`config.mk`:
```
export PLATFORM = ihp-sg13g2
export DESIGN_NAME = pcpi_issue_ctrl_flat
export DESIGN_NICKNAME = d
export VERILOG_FILES = /design/src/rtl/pcpi_ctrl_pkg.sv /design/src/rtl/pcpi_issue_ctrl_if.sv /design/src/rtl/pcpi_timeout_timer.sv /design/src/rtl/pcpi_issue_ctrl.sv /design/src/flat_wrapper.sv
export SDC_FILE = /design/constraint.sdc
export NUM_CORES = 1
export LEC_CHECK = 0
export ABC_AREA = 1
export BUFFER_PORTS_ARGS = -buffer_cell sg13g2_buf_2
export CORE_MARGIN = 22
export CORE_UTILIZATION = 54
export DETAILED_ROUTE_END_ITERATION = 8
export PLACE_DENSITY = 0.82
export SETUP_SLACK_MARGIN = 0.05
export SKIP_LAST_GASP = 1
export SLEW_MARGIN = 10
export SYNTH_ARGS = -nofsm -noshare
export SYNTH_HDL_FRONTEND = slang
export SYNTH_SLANG_ARGS = --single-unit
export TNS_END_PERCENT = 1
```
`constraint.sdc`:
```
create_clock -name clk -period 1.42 [get_ports clk]
set_clock_uncertainty 0.1 [all_clocks]
set_input_delay 0.213 -clock clk [delete_from_list [all_inputs] [get_ports clk]]
set_output_delay 0.213 -clock clk [all_outputs]
set_load 0.05 [all_outputs]
```
`src/rtl/pcpi_ctrl_pkg.sv`:
```
// Shared types and widths for the nibble-serial PCPI issue controller.
package pcpi_ctrl_pkg;

  localparam int unsigned NIBBLE_W               = 4;
  localparam int unsigned WORD_W                 = 32;
  localparam int unsigned DEFAULT_TIMEOUT_CYCLES = 16;

  typedef enum logic [1:0] {
    ST_LOAD,
    ST_ISSUE,
    ST_UNLOAD
  } pcpi_state_e;

endpackage

```
`src/rtl/pcpi_issue_ctrl_if.sv`:
```
// Host-side nibble channels and coprocessor-side PCPI handshake for pcpi_issue_ctrl.
interface pcpi_issue_ctrl_if;
  import pcpi_ctrl_pkg::*;

  logic                nib_valid;
  logic [NIBBLE_W-1:0] nib_data;
  logic                nib_ack;
  logic                abort;
  logic                pcpi_valid;
  logic [WORD_W-1:0]   pcpi_insn;
  logic                pcpi_ready;
  logic                pcpi_wr;
  logic                pcpi_wait;
  logic [WORD_W-1:0]   pcpi_rd;
  logic [NIBBLE_W-1:0] res_nib;
  logic                res_valid;
  logic                res_ack;
  logic                busy;
  logic                done;
  logic                err_timeout;

  modport slave (
    input  nib_valid, nib_data, abort, pcpi_ready, pcpi_wr, pcpi_wait, pcpi_rd, res_ack,
    output nib_ack, pcpi_valid, pcpi_insn, res_nib, res_valid, busy, done, err_timeout
  );

  modport master (
    output nib_valid, nib_data, abort, pcpi_ready, pcpi_wr, pcpi_wait, pcpi_rd, res_ack,
    input  nib_ack, pcpi_valid, pcpi_insn, res_nib, res_valid, busy, done, err_timeout
  );
endinterface

```
`src/rtl/pcpi_timeout_timer.sv`:
```
// Counts consecutive run cycles; expired flags the cycle in which the count reaches TIMEOUT_CYCLES.
module pcpi_timeout_timer #(
  parameter int unsigned TIMEOUT_CYCLES = 16
) (
  input  logic clk,
  input  logic rst_n,
  input  logic run,
  input  logic clear,
  output logic expired
);
  localparam int unsigned CW = $clog2(TIMEOUT_CYCLES + 1);

  logic [CW-1:0] cnt;

  always_ff @(posedge clk or negedge rst_n) begin
    if (!rst_n) begin
      cnt <= '0;
    end else if (clear) begin
      cnt <= '0;
    end else if (run) begin
      cnt <= cnt + CW'(1);
    end
  end

  assign expired = run && (cnt == CW'(TIMEOUT_CYCLES - 1));
endmodule

```
`src/rtl/pcpi_issue_ctrl.sv`:
```
// Assembles a PCPI instruction from host nibbles, issues it, and streams any result back as nibbles.
module pcpi_issue_ctrl
  import pcpi_ctrl_pkg::*;
#(
  parameter int unsigned TIMEOUT_CYCLES = DEFAULT_TIMEOUT_CYCLES,
  parameter int unsigned NIBBLES        = WORD_W / NIBBLE_W
) (
  input logic              clk,
  input logic              rst_n,
  pcpi_issue_ctrl_if.slave bus
);
  localparam int unsigned      CNT_W    = $clog2(NIBBLES);
  localparam logic [CNT_W-1:0] LAST_NIB = CNT_W'(NIBBLES - 1);

  pcpi_state_e       state, state_nxt;
  logic [CNT_W-1:0]  nib_cnt, res_cnt;
  logic [WORD_W-1:0] insn_q, result_q;
  logic              nib_ack_q, done_q, err_q;
  logic              accept, capture, finish_nowr, res_adv, res_last, tmo_hit;
  logic              tmr_run, tmr_clear, expired;

  always_ff @(posedge clk or negedge rst_n) begin
    if (!rst_n) state <= ST_LOAD;
    else        state <= state_nxt;
  end

  // Priority: abort, then ready, then timeout.
  always_comb begin
    state_nxt   = state;
    accept      = 1'b0;
    capture     = 1'b0;
    finish_nowr = 1'b0;
    res_adv     = 1'b0;
    res_last    = 1'b0;
    tmo_hit     = 1'b0;
    if (bus.abort) begin
      state_nxt = ST_LOAD;
    end else begin
      case (state)
        ST_LOAD: begin
          if (bus.nib_valid) begin
            accept = 1'b1;
            if (nib_cnt == LAST_NIB) state_nxt = ST_ISSUE;
          end
        end
        ST_ISSUE: begin
          if (bus.pcpi_ready) begin
            if (bus.pcpi_wr) begin
              capture   = 1'b1;
              state_nxt = ST_UNLOAD;
            end else begin
              finish_nowr = 1'b1;
              state_nxt   = ST_LOAD;
            end
          end else if (expired) begin
            tmo_hit   = 1'b1;
            state_nxt = ST_LOAD;
          end
        end
        ST_UNLOAD: begin
          if (bus.res_ack) begin
            res_adv = 1'b1;
            if (res_cnt == LAST_NIB) begin
              res_last  = 1'b1;
              state_nxt = ST_LOAD;
            end
          end
        end
        default: state_nxt = ST_LOAD;
      endcase
    end
  end

  assign tmr_run   = (state == ST_ISSUE) && !bus.pcpi_wait;
  assign tmr_clear = (state != ST_ISSUE) || bus.pcpi_wait || bus.abort;

  pcpi_timeout_timer #(
    .TIMEOUT_CYCLES (TIMEOUT_CYCLES)
  ) u_timer (
    .clk     (clk),
    .rst_n   (rst_n),
    .run     (tmr_run),
    .clear   (tmr_clear),
    .expired (expired)
  );

  always_ff @(posedge clk or negedge rst_n) begin
    if (!rst_n) begin
      nib_cnt   <= '0;
      res_cnt   <= '0;
      insn_q    <= '0;
      result_q  <= '0;
      nib_ack_q <= 1'b0;
      done_q    <= 1'b0;
      err_q     <= 1'b0;
    end else begin
      nib_ack_q <= accept;
      done_q    <= finish_nowr || res_last;
      if (bus.abort) begin
        nib_cnt <= '0;
        res_cnt <= '0;
      end else begin
        if (accept) begin
          insn_q[NIBBLE_W*nib_cnt +: NIBBLE_W] <= bus.nib_data;
          nib_cnt <= (nib_cnt == LAST_NIB) ? '0 : nib_cnt + CNT_W'(1);
          if (nib_cnt == '0) err_q <= 1'b0;
        end
        if (tmo_hit) err_q <= 1'b1;
        if (capture) begin
          result_q <= bus.pcpi_rd;
          res_cnt  <= '0;
        end
        if (res_adv) res_cnt <= res_last ? '0 : res_cnt + CNT_W'(1);
      end
    end
  end

  assign bus.nib_ack     = nib_ack_q;
  assign bus.pcpi_valid  = (state == ST_ISSUE);
  assign bus.pcpi_insn   = insn_q;
  assign bus.res_valid   = (state == ST_UNLOAD);
  assign bus.res_nib     = bus.res_valid ? result_q[NIBBLE_W*res_cnt +: NIBBLE_W] : '0;
  assign bus.busy        = (state != ST_LOAD);
  assign bus.done        = done_q;
  assign bus.err_timeout = err_q;
endmodule

```
`src/flat_wrapper.sv`:
```
// flat-port wrapper written by rule: the top's interface ports become plain ports
module pcpi_issue_ctrl_flat import pcpi_ctrl_pkg::*;
#(
  parameter int unsigned TIMEOUT_CYCLES = DEFAULT_TIMEOUT_CYCLES,
  parameter int unsigned NIBBLES        = WORD_W / NIBBLE_W
)
  (clk, rst_n, bus_nib_valid, bus_nib_data, bus_abort, bus_pcpi_ready, bus_pcpi_wr, bus_pcpi_wait, bus_pcpi_rd, bus_res_ack, bus_nib_ack, bus_pcpi_valid, bus_pcpi_insn, bus_res_nib, bus_res_valid, bus_busy, bus_done, bus_err_timeout);
  pcpi_issue_ctrl_if bus_i ();
  input logic clk;
  input logic rst_n;
  input wire logic [$bits(bus_i.nib_valid)-1:0] bus_nib_valid;
  input wire logic [$bits(bus_i.nib_data)-1:0] bus_nib_data;
  input wire logic [$bits(bus_i.abort)-1:0] bus_abort;
  input wire logic [$bits(bus_i.pcpi_ready)-1:0] bus_pcpi_ready;
  input wire logic [$bits(bus_i.pcpi_wr)-1:0] bus_pcpi_wr;
  input wire logic [$bits(bus_i.pcpi_wait)-1:0] bus_pcpi_wait;
  input wire logic [$bits(bus_i.pcpi_rd)-1:0] bus_pcpi_rd;
  input wire logic [$bits(bus_i.res_ack)-1:0] bus_res_ack;
  output wire logic [$bits(bus_i.nib_ack)-1:0] bus_nib_ack;
  output wire logic [$bits(bus_i.pcpi_valid)-1:0] bus_pcpi_valid;
  output wire logic [$bits(bus_i.pcpi_insn)-1:0] bus_pcpi_insn;
  output wire logic [$bits(bus_i.res_nib)-1:0] bus_res_nib;
  output wire logic [$bits(bus_i.res_valid)-1:0] bus_res_valid;
  output wire logic [$bits(bus_i.busy)-1:0] bus_busy;
  output wire logic [$bits(bus_i.done)-1:0] bus_done;
  output wire logic [$bits(bus_i.err_timeout)-1:0] bus_err_timeout;
  assign bus_i.nib_valid = bus_nib_valid;
  assign bus_i.nib_data = bus_nib_data;
  assign bus_i.abort = bus_abort;
  assign bus_i.pcpi_ready = bus_pcpi_ready;
  assign bus_i.pcpi_wr = bus_pcpi_wr;
  assign bus_i.pcpi_wait = bus_pcpi_wait;
  assign bus_i.pcpi_rd = bus_pcpi_rd;
  assign bus_i.res_ack = bus_res_ack;
  assign bus_nib_ack = bus_i.nib_ack;
  assign bus_pcpi_valid = bus_i.pcpi_valid;
  assign bus_pcpi_insn = bus_i.pcpi_insn;
  assign bus_res_nib = bus_i.res_nib;
  assign bus_res_valid = bus_i.res_valid;
  assign bus_busy = bus_i.busy;
  assign bus_done = bus_i.done;
  assign bus_err_timeout = bus_i.err_timeout;
  pcpi_issue_ctrl #(.TIMEOUT_CYCLES(TIMEOUT_CYCLES), .NIBBLES(NIBBLES)) u_core (.clk(clk), .rst_n(rst_n), .bus(bus_i));
endmodule
```
==> results of run 1 <==
## final timing paths
check | start | endpoint | slack, ns | cells past startpoint
setup / recovery | u_core.res_cnt[0] | bus_res_nib[1] | -0.09 | 7
hold / removal | bus_pcpi_wait | u_core.u_timer.cnt[2] | 0.05 | 4
setup reg to reg | u_core.res_cnt[1] | u_core.res_cnt[1] | -0.05 | 15
hold reg to reg | u_core.u_timer.cnt[0] | u_core.u_timer.cnt[0] | 0.18 | 1
max in group asynchronous | rst_n | u_core.result_q[29] | 0.38 | 4
min in group asynchronous | rst_n | u_core.bus.pcpi_insn[10] | 0.39 | 2
## logic make-up (layout without fill, tap and decap cells)
kind of cell	after synthesis	after routing	synth area share, %
mux	32	32	9.130
buf+inv	35	220	3.852
flops	80	80	61.63
compound gates	53	53	7.843
simple gates	127	127	17.09
xor+xnor	2	2	0.4565
## flip-flops by register name, indices dropped and copies added, names as in the netlist
name                    cells
u_core.bus.done             1
u_core.state                2
u_core.bus.nib_ack          1
u_core.bus.pcpi_insn       32
u_core.nib_cnt              3
u_core.u_timer.cnt          5
u_core.bus.err_timeout      1
u_core.res_cnt              3
u_core.result_q            32
## layout make-up
cell class / count / area (sq um)
clock buffers: 17 / 391.9
fillers: 459 / 2809
inverters: 30 / 208.7
multi-input cells: 214 / 2205
flip-flops and latches: 80 / 3923
repair buffers: 173 / 1894
## critical path: cells and delay by family, from the launching register on
kind            cells  cell delay (ns)
buf+inv             3             0.26
compound gates      1             0.07
simple gates        3             0.29
flops               1             0.23
## cell usage in the layout, fill, tap and decap left out
cell,Yosys,final
a21o_1,2,2
a21oi_1,11,10
a21oi_2,0,1
a22oi_1,6,6
and3_1,4,4
buf_1,2,35
buf_2,1,90
buf_4,2,3
buf_8,0,22
dfrbpq_1,80,78
dfrbpq_2,0,2
dlygate4sd3_1,0,40
inv_1,26,23
inv_4,3,6
inv_8,1,1
mux2_1,32,32
nand2_1,44,43
nand2_2,10,11
nand2b_1,16,16
nand3_1,21,21
nor2_1,18,18
nor2_2,4,4
nor2b_1,3,3
nor3_1,6,6
nor3_2,1,1
o21ai_1,34,34
xnor2_1,2,2
## where the power goes
group | switching, mW | total [mW] | internal, mW
clock | 0.568 | 1.42 | 0.848
combinational | 0.460 | 0.712 | 0.252
sequential | 0.0672 | 3.35 | 3.28
## layer usage
metal   GRT usage, %  vias to the layer above  routed length, um
Metal3         13.01                       73               6128
Metal4       0.07857                        0                369
Metal1             -                     1540                  -
Metal5             0                        -                  0
Metal2         21.47                     1407               7815
## repair_timing
item	4_1_cts	5_1_grt
cloned	0	0
hold endpoints to repair	38	2
setup buffers	19	3
hold buffers	38	2
endpoints found under the setup margin	4	5
resized for setup	22	3
pin swaps	3	5
## through the flow
step	area, sq um	std cells	hold WS (ns)
2_1_floorplan	6359	329	0.1463
3_3_place_gp	7305	437	0.1578
3_5_place_dp	7305	437	0.1705
4_1_cts	8564	511	0.004341
5_1_grt	8622	514	0.02098
6_report	8622	514	0.04744
==> flow_summary.yaml, run 1 <==
cts:
  clock_latency_ns: 0.33
  clockRootBuffer: "buf_4"
  clk_path_buf_depth: 2
  clock_sinks: 80
  cts_htree_levels: 4
  clk_pin_slew_worst_paths_ns: 0.03
  cts_buffers: 17
  cts_tree: "done"
logic_synthesis:
  yosys-top-cells-area: "dfrbpq_1, mux2_1, nand2_1"
  ys_ff_latch: 80
  ys_warn_count: 1
  synth.cell_area_sq_mm: 0.006359
  yosys.area.top_type_share_pct: 61.63
  synth_top_area_cell: "dfrbpq_1"
  synthTopCellsByCount: "dfrbpq_1, nand2_1, o21ai_1"
  ys_types: 23
  yosysMostFrequentCell: "dfrbpq_1"
  yosys_most_used_dff: "dfrbpq_1"
  syn-num-nets: 373
  ys_seq_area_share_pct: 61.63
  syn_inst: 329
  syn-mean-instance-area_sq_um: 19.33
worst_setup_path:
  required_ns: 1.11
  cp_common_cell: "buf_8"
  arrival_ns: 1.20
  path_class: "flip-flop to output port"
  end_kind: "output port"
  cp_cell_sequence: "nor2_2 > buf_1 > buf_8 > a21oi_1 > nand3_1 > and3_1 > buf_8"
  critical_path.max_stage_delay_ns: 0.23
  crit_fanout: 8
  critPathLaunchType: "flip-flop"
  slowest_stage: "dfrbpq_2"
sta:
  post-route-period-util_pct: 106.4
  post-route-min-period_ns: 1.511
  relSlewSlack_pct: 90.82
  final-hold-violation-count: 0
  setup_viol: 5
  max_freq_mhz: 661.8
  rsz0062_at_grt: "true"
  setup_tns_ns: -0.3428
  finalWorstSetupSlack_ns: -0.09098
  drv_fanout: 1
  tightest_slew_ns: 0.2302
  slew_violations: 0
die:
  core_area_sq_mm: 0.01143
  taps: 0
  die_w_um: 152.5
  pin_count: 86
  fp.dieH_um: 152.5
  initial_core_util_pct: 55.63
  die_area_sq_mm: 0.02326
  rows: 28
worst_hold_path:
  hp-class: "primary input to flip-flop"
routing:
  viasPerCell: 5.875
  route.antenna.remaining_nets: 0
  first_pass_iters: 4
  remaining_drc_errors: 0
  via_count: 3020
  drt_iter0_drc: 139
  routed_wl_um: 14310
  post_drt_wl_per_cell_um: 27.85
outcome:
  violations: "max-fanout violations, negative setup slack"
  status: "finished, violations left"
finish:
  fin_util_pct: 75.43
  nets: 560
  diodes: 0
  drive_above_1_share_pct: 27.43
  area_growth_syn_to_layout_pct: 35.58
placement:
  dp_slack_ns: 0.1165
  port_buffers: 85
  hpwl_um: 9831
  gp_congestion: 0.5394
power:
  vdd_drop_max_mv: 6.913
  cellLeakagePower_nw: 250.0
  power_density_mw_per_mm2: 635.3
  p_total_mw: 5.477
job:
  maxCapViolCount: 0
global_routing:
  grt_pass1_vias: 3141
  grt_max_degree: 17
  grt_pass1_wl_um: 22010
  gr-total-overflow: 0
  antenna_found_initial: 0
  grtUsageTotal_pct: 8.383
(Power assumes the default switching activity.)
==> run 2, diff against run 1 <==
- CORE_UTILIZATION: 54 -> 49
- PLACE_DENSITY: 0.82 -> 0.77
- SYNTH_HIERARCHICAL: not set -> 1
- clock period: 1.42 -> 1.3 ns (I/O delays scaled with it)
==> flow_summary.yaml, run 2 <==
worst_setup_path:
  crit_fanout: 6
  r2r_cells: 6
  critPathLaunchType: "flip-flop"
  end_kind: "output port"
  arrival_ns: 1.16
  required_ns: 1.00
  path_class: "flip-flop to output port"
die:
  rows: 30
  pin_count: 86
  core_area_sq_mm: 0.01328
  die_area_sq_mm: 0.02611
  fp.dieH_um: 161.6
  taps: 0
  die_w_um: 161.6
  initial_core_util_pct: 51.01
sta:
  setup_tns_ns: -0.5891
  drv_fanout: 1
  post-route-period-util_pct: 111.6
  rsz0062_at_grt: "true"
  setup_viol: 5
  tightest_slew_ns: 0.2821
  finalWorstSetupSlack_ns: -0.1509
  slew_violations: 0
  final-hold-violation-count: 0
  relSlewSlack_pct: 88.75
  max_freq_mhz: 689.2
  worst_hold_slack_ns: 0.04939
  post-route-min-period_ns: 1.451
logic_synthesis:
  syn_inst: 440
  yosysMostFrequentCell: "nand2_1"
  yosys-top-cells-area: "dfrbpq_1, nand2_1, nor2_1"
  ys_seq_area_share_pct: 57.85
  synthTopCellsByCount: "nand2_1, dfrbpq_1, inv_1"
  syn-mean-instance-area_sq_um: 15.40
  yosys.area.top_type_share_pct: 57.85
  synth_top_area_cell: "dfrbpq_1"
  syn-num-nets: 484
  synth.cell_area_sq_mm: 0.006775
  ys_types: 22
  ys_ff_latch: 80
  yosys_most_used_dff: "dfrbpq_1"
  ys_warn_count: 5
finish:
  area_growth_syn_to_layout_pct: 33.02
  diodes: 0
  fin_cells: 610
  nets: 656
  drive_above_1_share_pct: 25.74
  final_cell_area_sq_mm: 0.009012
  layout_common_cells: "nand2_1, buf_2, dfrbpq_1"
  fin_util_pct: 67.86
  fillers: 628
  layout.cells.most_common: "nand2_1"
placement:
  hpwl_um: 10640
  place_area_sq_mm: 0.007724
  port_buffers: 85
  gp_congestion: 0.5210
  dp_slack_ns: 0.07148
  dp_cells: 551
cts:
  clockRootBuffer: "buf_4"
  cts_tree: "done"
  clock_sinks: 80
  clk_pin_slew_worst_paths_ns: 0.03
  cts_buffers: 17
  cts_htree_levels: 4
  clk_path_buf_depth: 2
  clock_latency_ns: 0.34
global_routing:
  grt_max_degree: 17
  grt_pass1_wl_um: 22840
  grt_pass1_vias: 3559
  grtUsageTotal_pct: 7.712
  antenna_found_initial: 0
  gr-total-overflow: 0
power:
  cellLeakagePower_nw: 337.0
  switching_share_pct: 20.11
  p_int_mw: 4.735
  combPwrFrac_pct: 13.2
  power_density_mw_per_mm2: 657.8
  pwr-share-clk_pct: 26.0
  switchingPower_mw: 1.192
  vdd_drop_max_mv: 16.56
  p_total_mw: 5.928
  seqPwrFrac_pct: 60.9
worst_hold_path:
  hp-class: "primary input to flip-flop"
  min_path_cells: 4
routing:
  viasPerCell: 5.620
  first_pass_iters: 4
  routed_wl_um: 14300
  drt_iter0_drc: 200
  via_count: 3428
  metal3_length_um: 5982
  wl_metal4_um: 518
  wl_metal2_um: 7799
  route.antenna.remaining_nets: 0
  post_drt_wl_per_cell_um: 23.44
  remaining_drc_errors: 0
outcome:
  violations: "max-fanout violations, negative setup slack"
  status: "finished, violations left"
job:
  maxCapViolCount: 0
[run 2: cell types whose count changed in the layout (fill, tap and decap cells not counted), moves of 19 or more]
cell | before | now
nand2_1 | 43 | 105
mux2_1 | 32 | 0
nor2_1 | 18 | 49
inv_1 | 23 | 52
a21oi_1 | 10 | 29
[run 2: worst max-delay path: stages, from the launching register on]
cell and delay [ns]:
dfrbpq_2 0.23, buf_8 0.10, nor2_2 0.04, nor2b_1 0.07, nand2_1 0.08, nand2_2 0.05
nand2_2 0.05, a21oi_2 0.09, buf_8 0.11
[run 2: layout make-up]
cell class / count / area [sq um] / share of cell area [%]
Clock buffer: 17 / 391.9 / 4.349
Inverter: 59 / 341.1 / 3.785
Sequential cell: 80 / 3923 / 43.53
Timing Repair Buffer: 166 / 1914 / 21.24
Multi-Input combinational cell: 288 / 2442 / 27.10
[run 2: power by group through the flow]
stage                     Combinational (mW)  Sequential, mW  Clock [mW]
after detailed placement               0.710            3.64           0
after floorplan                        0.119            3.93           0
after global placement                 0.699            3.63           0
after global routing                   0.828            3.62        1.65
final                                  0.780            3.61        1.54
after CTS                              0.784            3.61        1.56
[run 2: routing by layer]
metal	GRT usage [%]	part of all wire [%]	up-vias
Metal1	-	-	1778
Metal5	0	0	-
Metal4	0.3858	3.6	0
Metal3	11.31	42	77
Metal2	20.26	55	1573
[run 2: worst paths after layout]
path                                           from                       end  slack (ns)
max                               u_core/res_cnt[2]            bus_res_nib[3]       -0.15
min in group asynchronous                     rst_n        u_core/result_q[8]        0.38
min reg2reg                u_core/bus.pcpi_insn[23]  u_core/bus.pcpi_insn[23]        0.19
max in group asynchronous                     rst_n  u_core/bus.pcpi_insn[20]        0.33
max reg2reg                         u_core/state[1]  u_core/bus.pcpi_insn[31]        0.09
min                                     bus_res_ack           u_core/state[1]        0.05
[run 2: cell families after synthesis]
kind of cell | count (synthesis) | share of synthesized area [%]
xor+xnor | 1 | 0.2142
flops | 80 | 57.85
compound gates | 64 | 8.623
buf+inv | 72 | 7.284
simple gates | 223 | 26.03
[run 2: timing repair]
item | 4_1_cts | 5_1_grt
pin swaps | 0 | 10
setup buffers | 0 | 1
hold buffers | 39 | 2
setup endpoints to repair | 5 | 42
resized for setup | 25 | 18
cloned | 0 | 0
hold endpoints to repair | 51 | 2
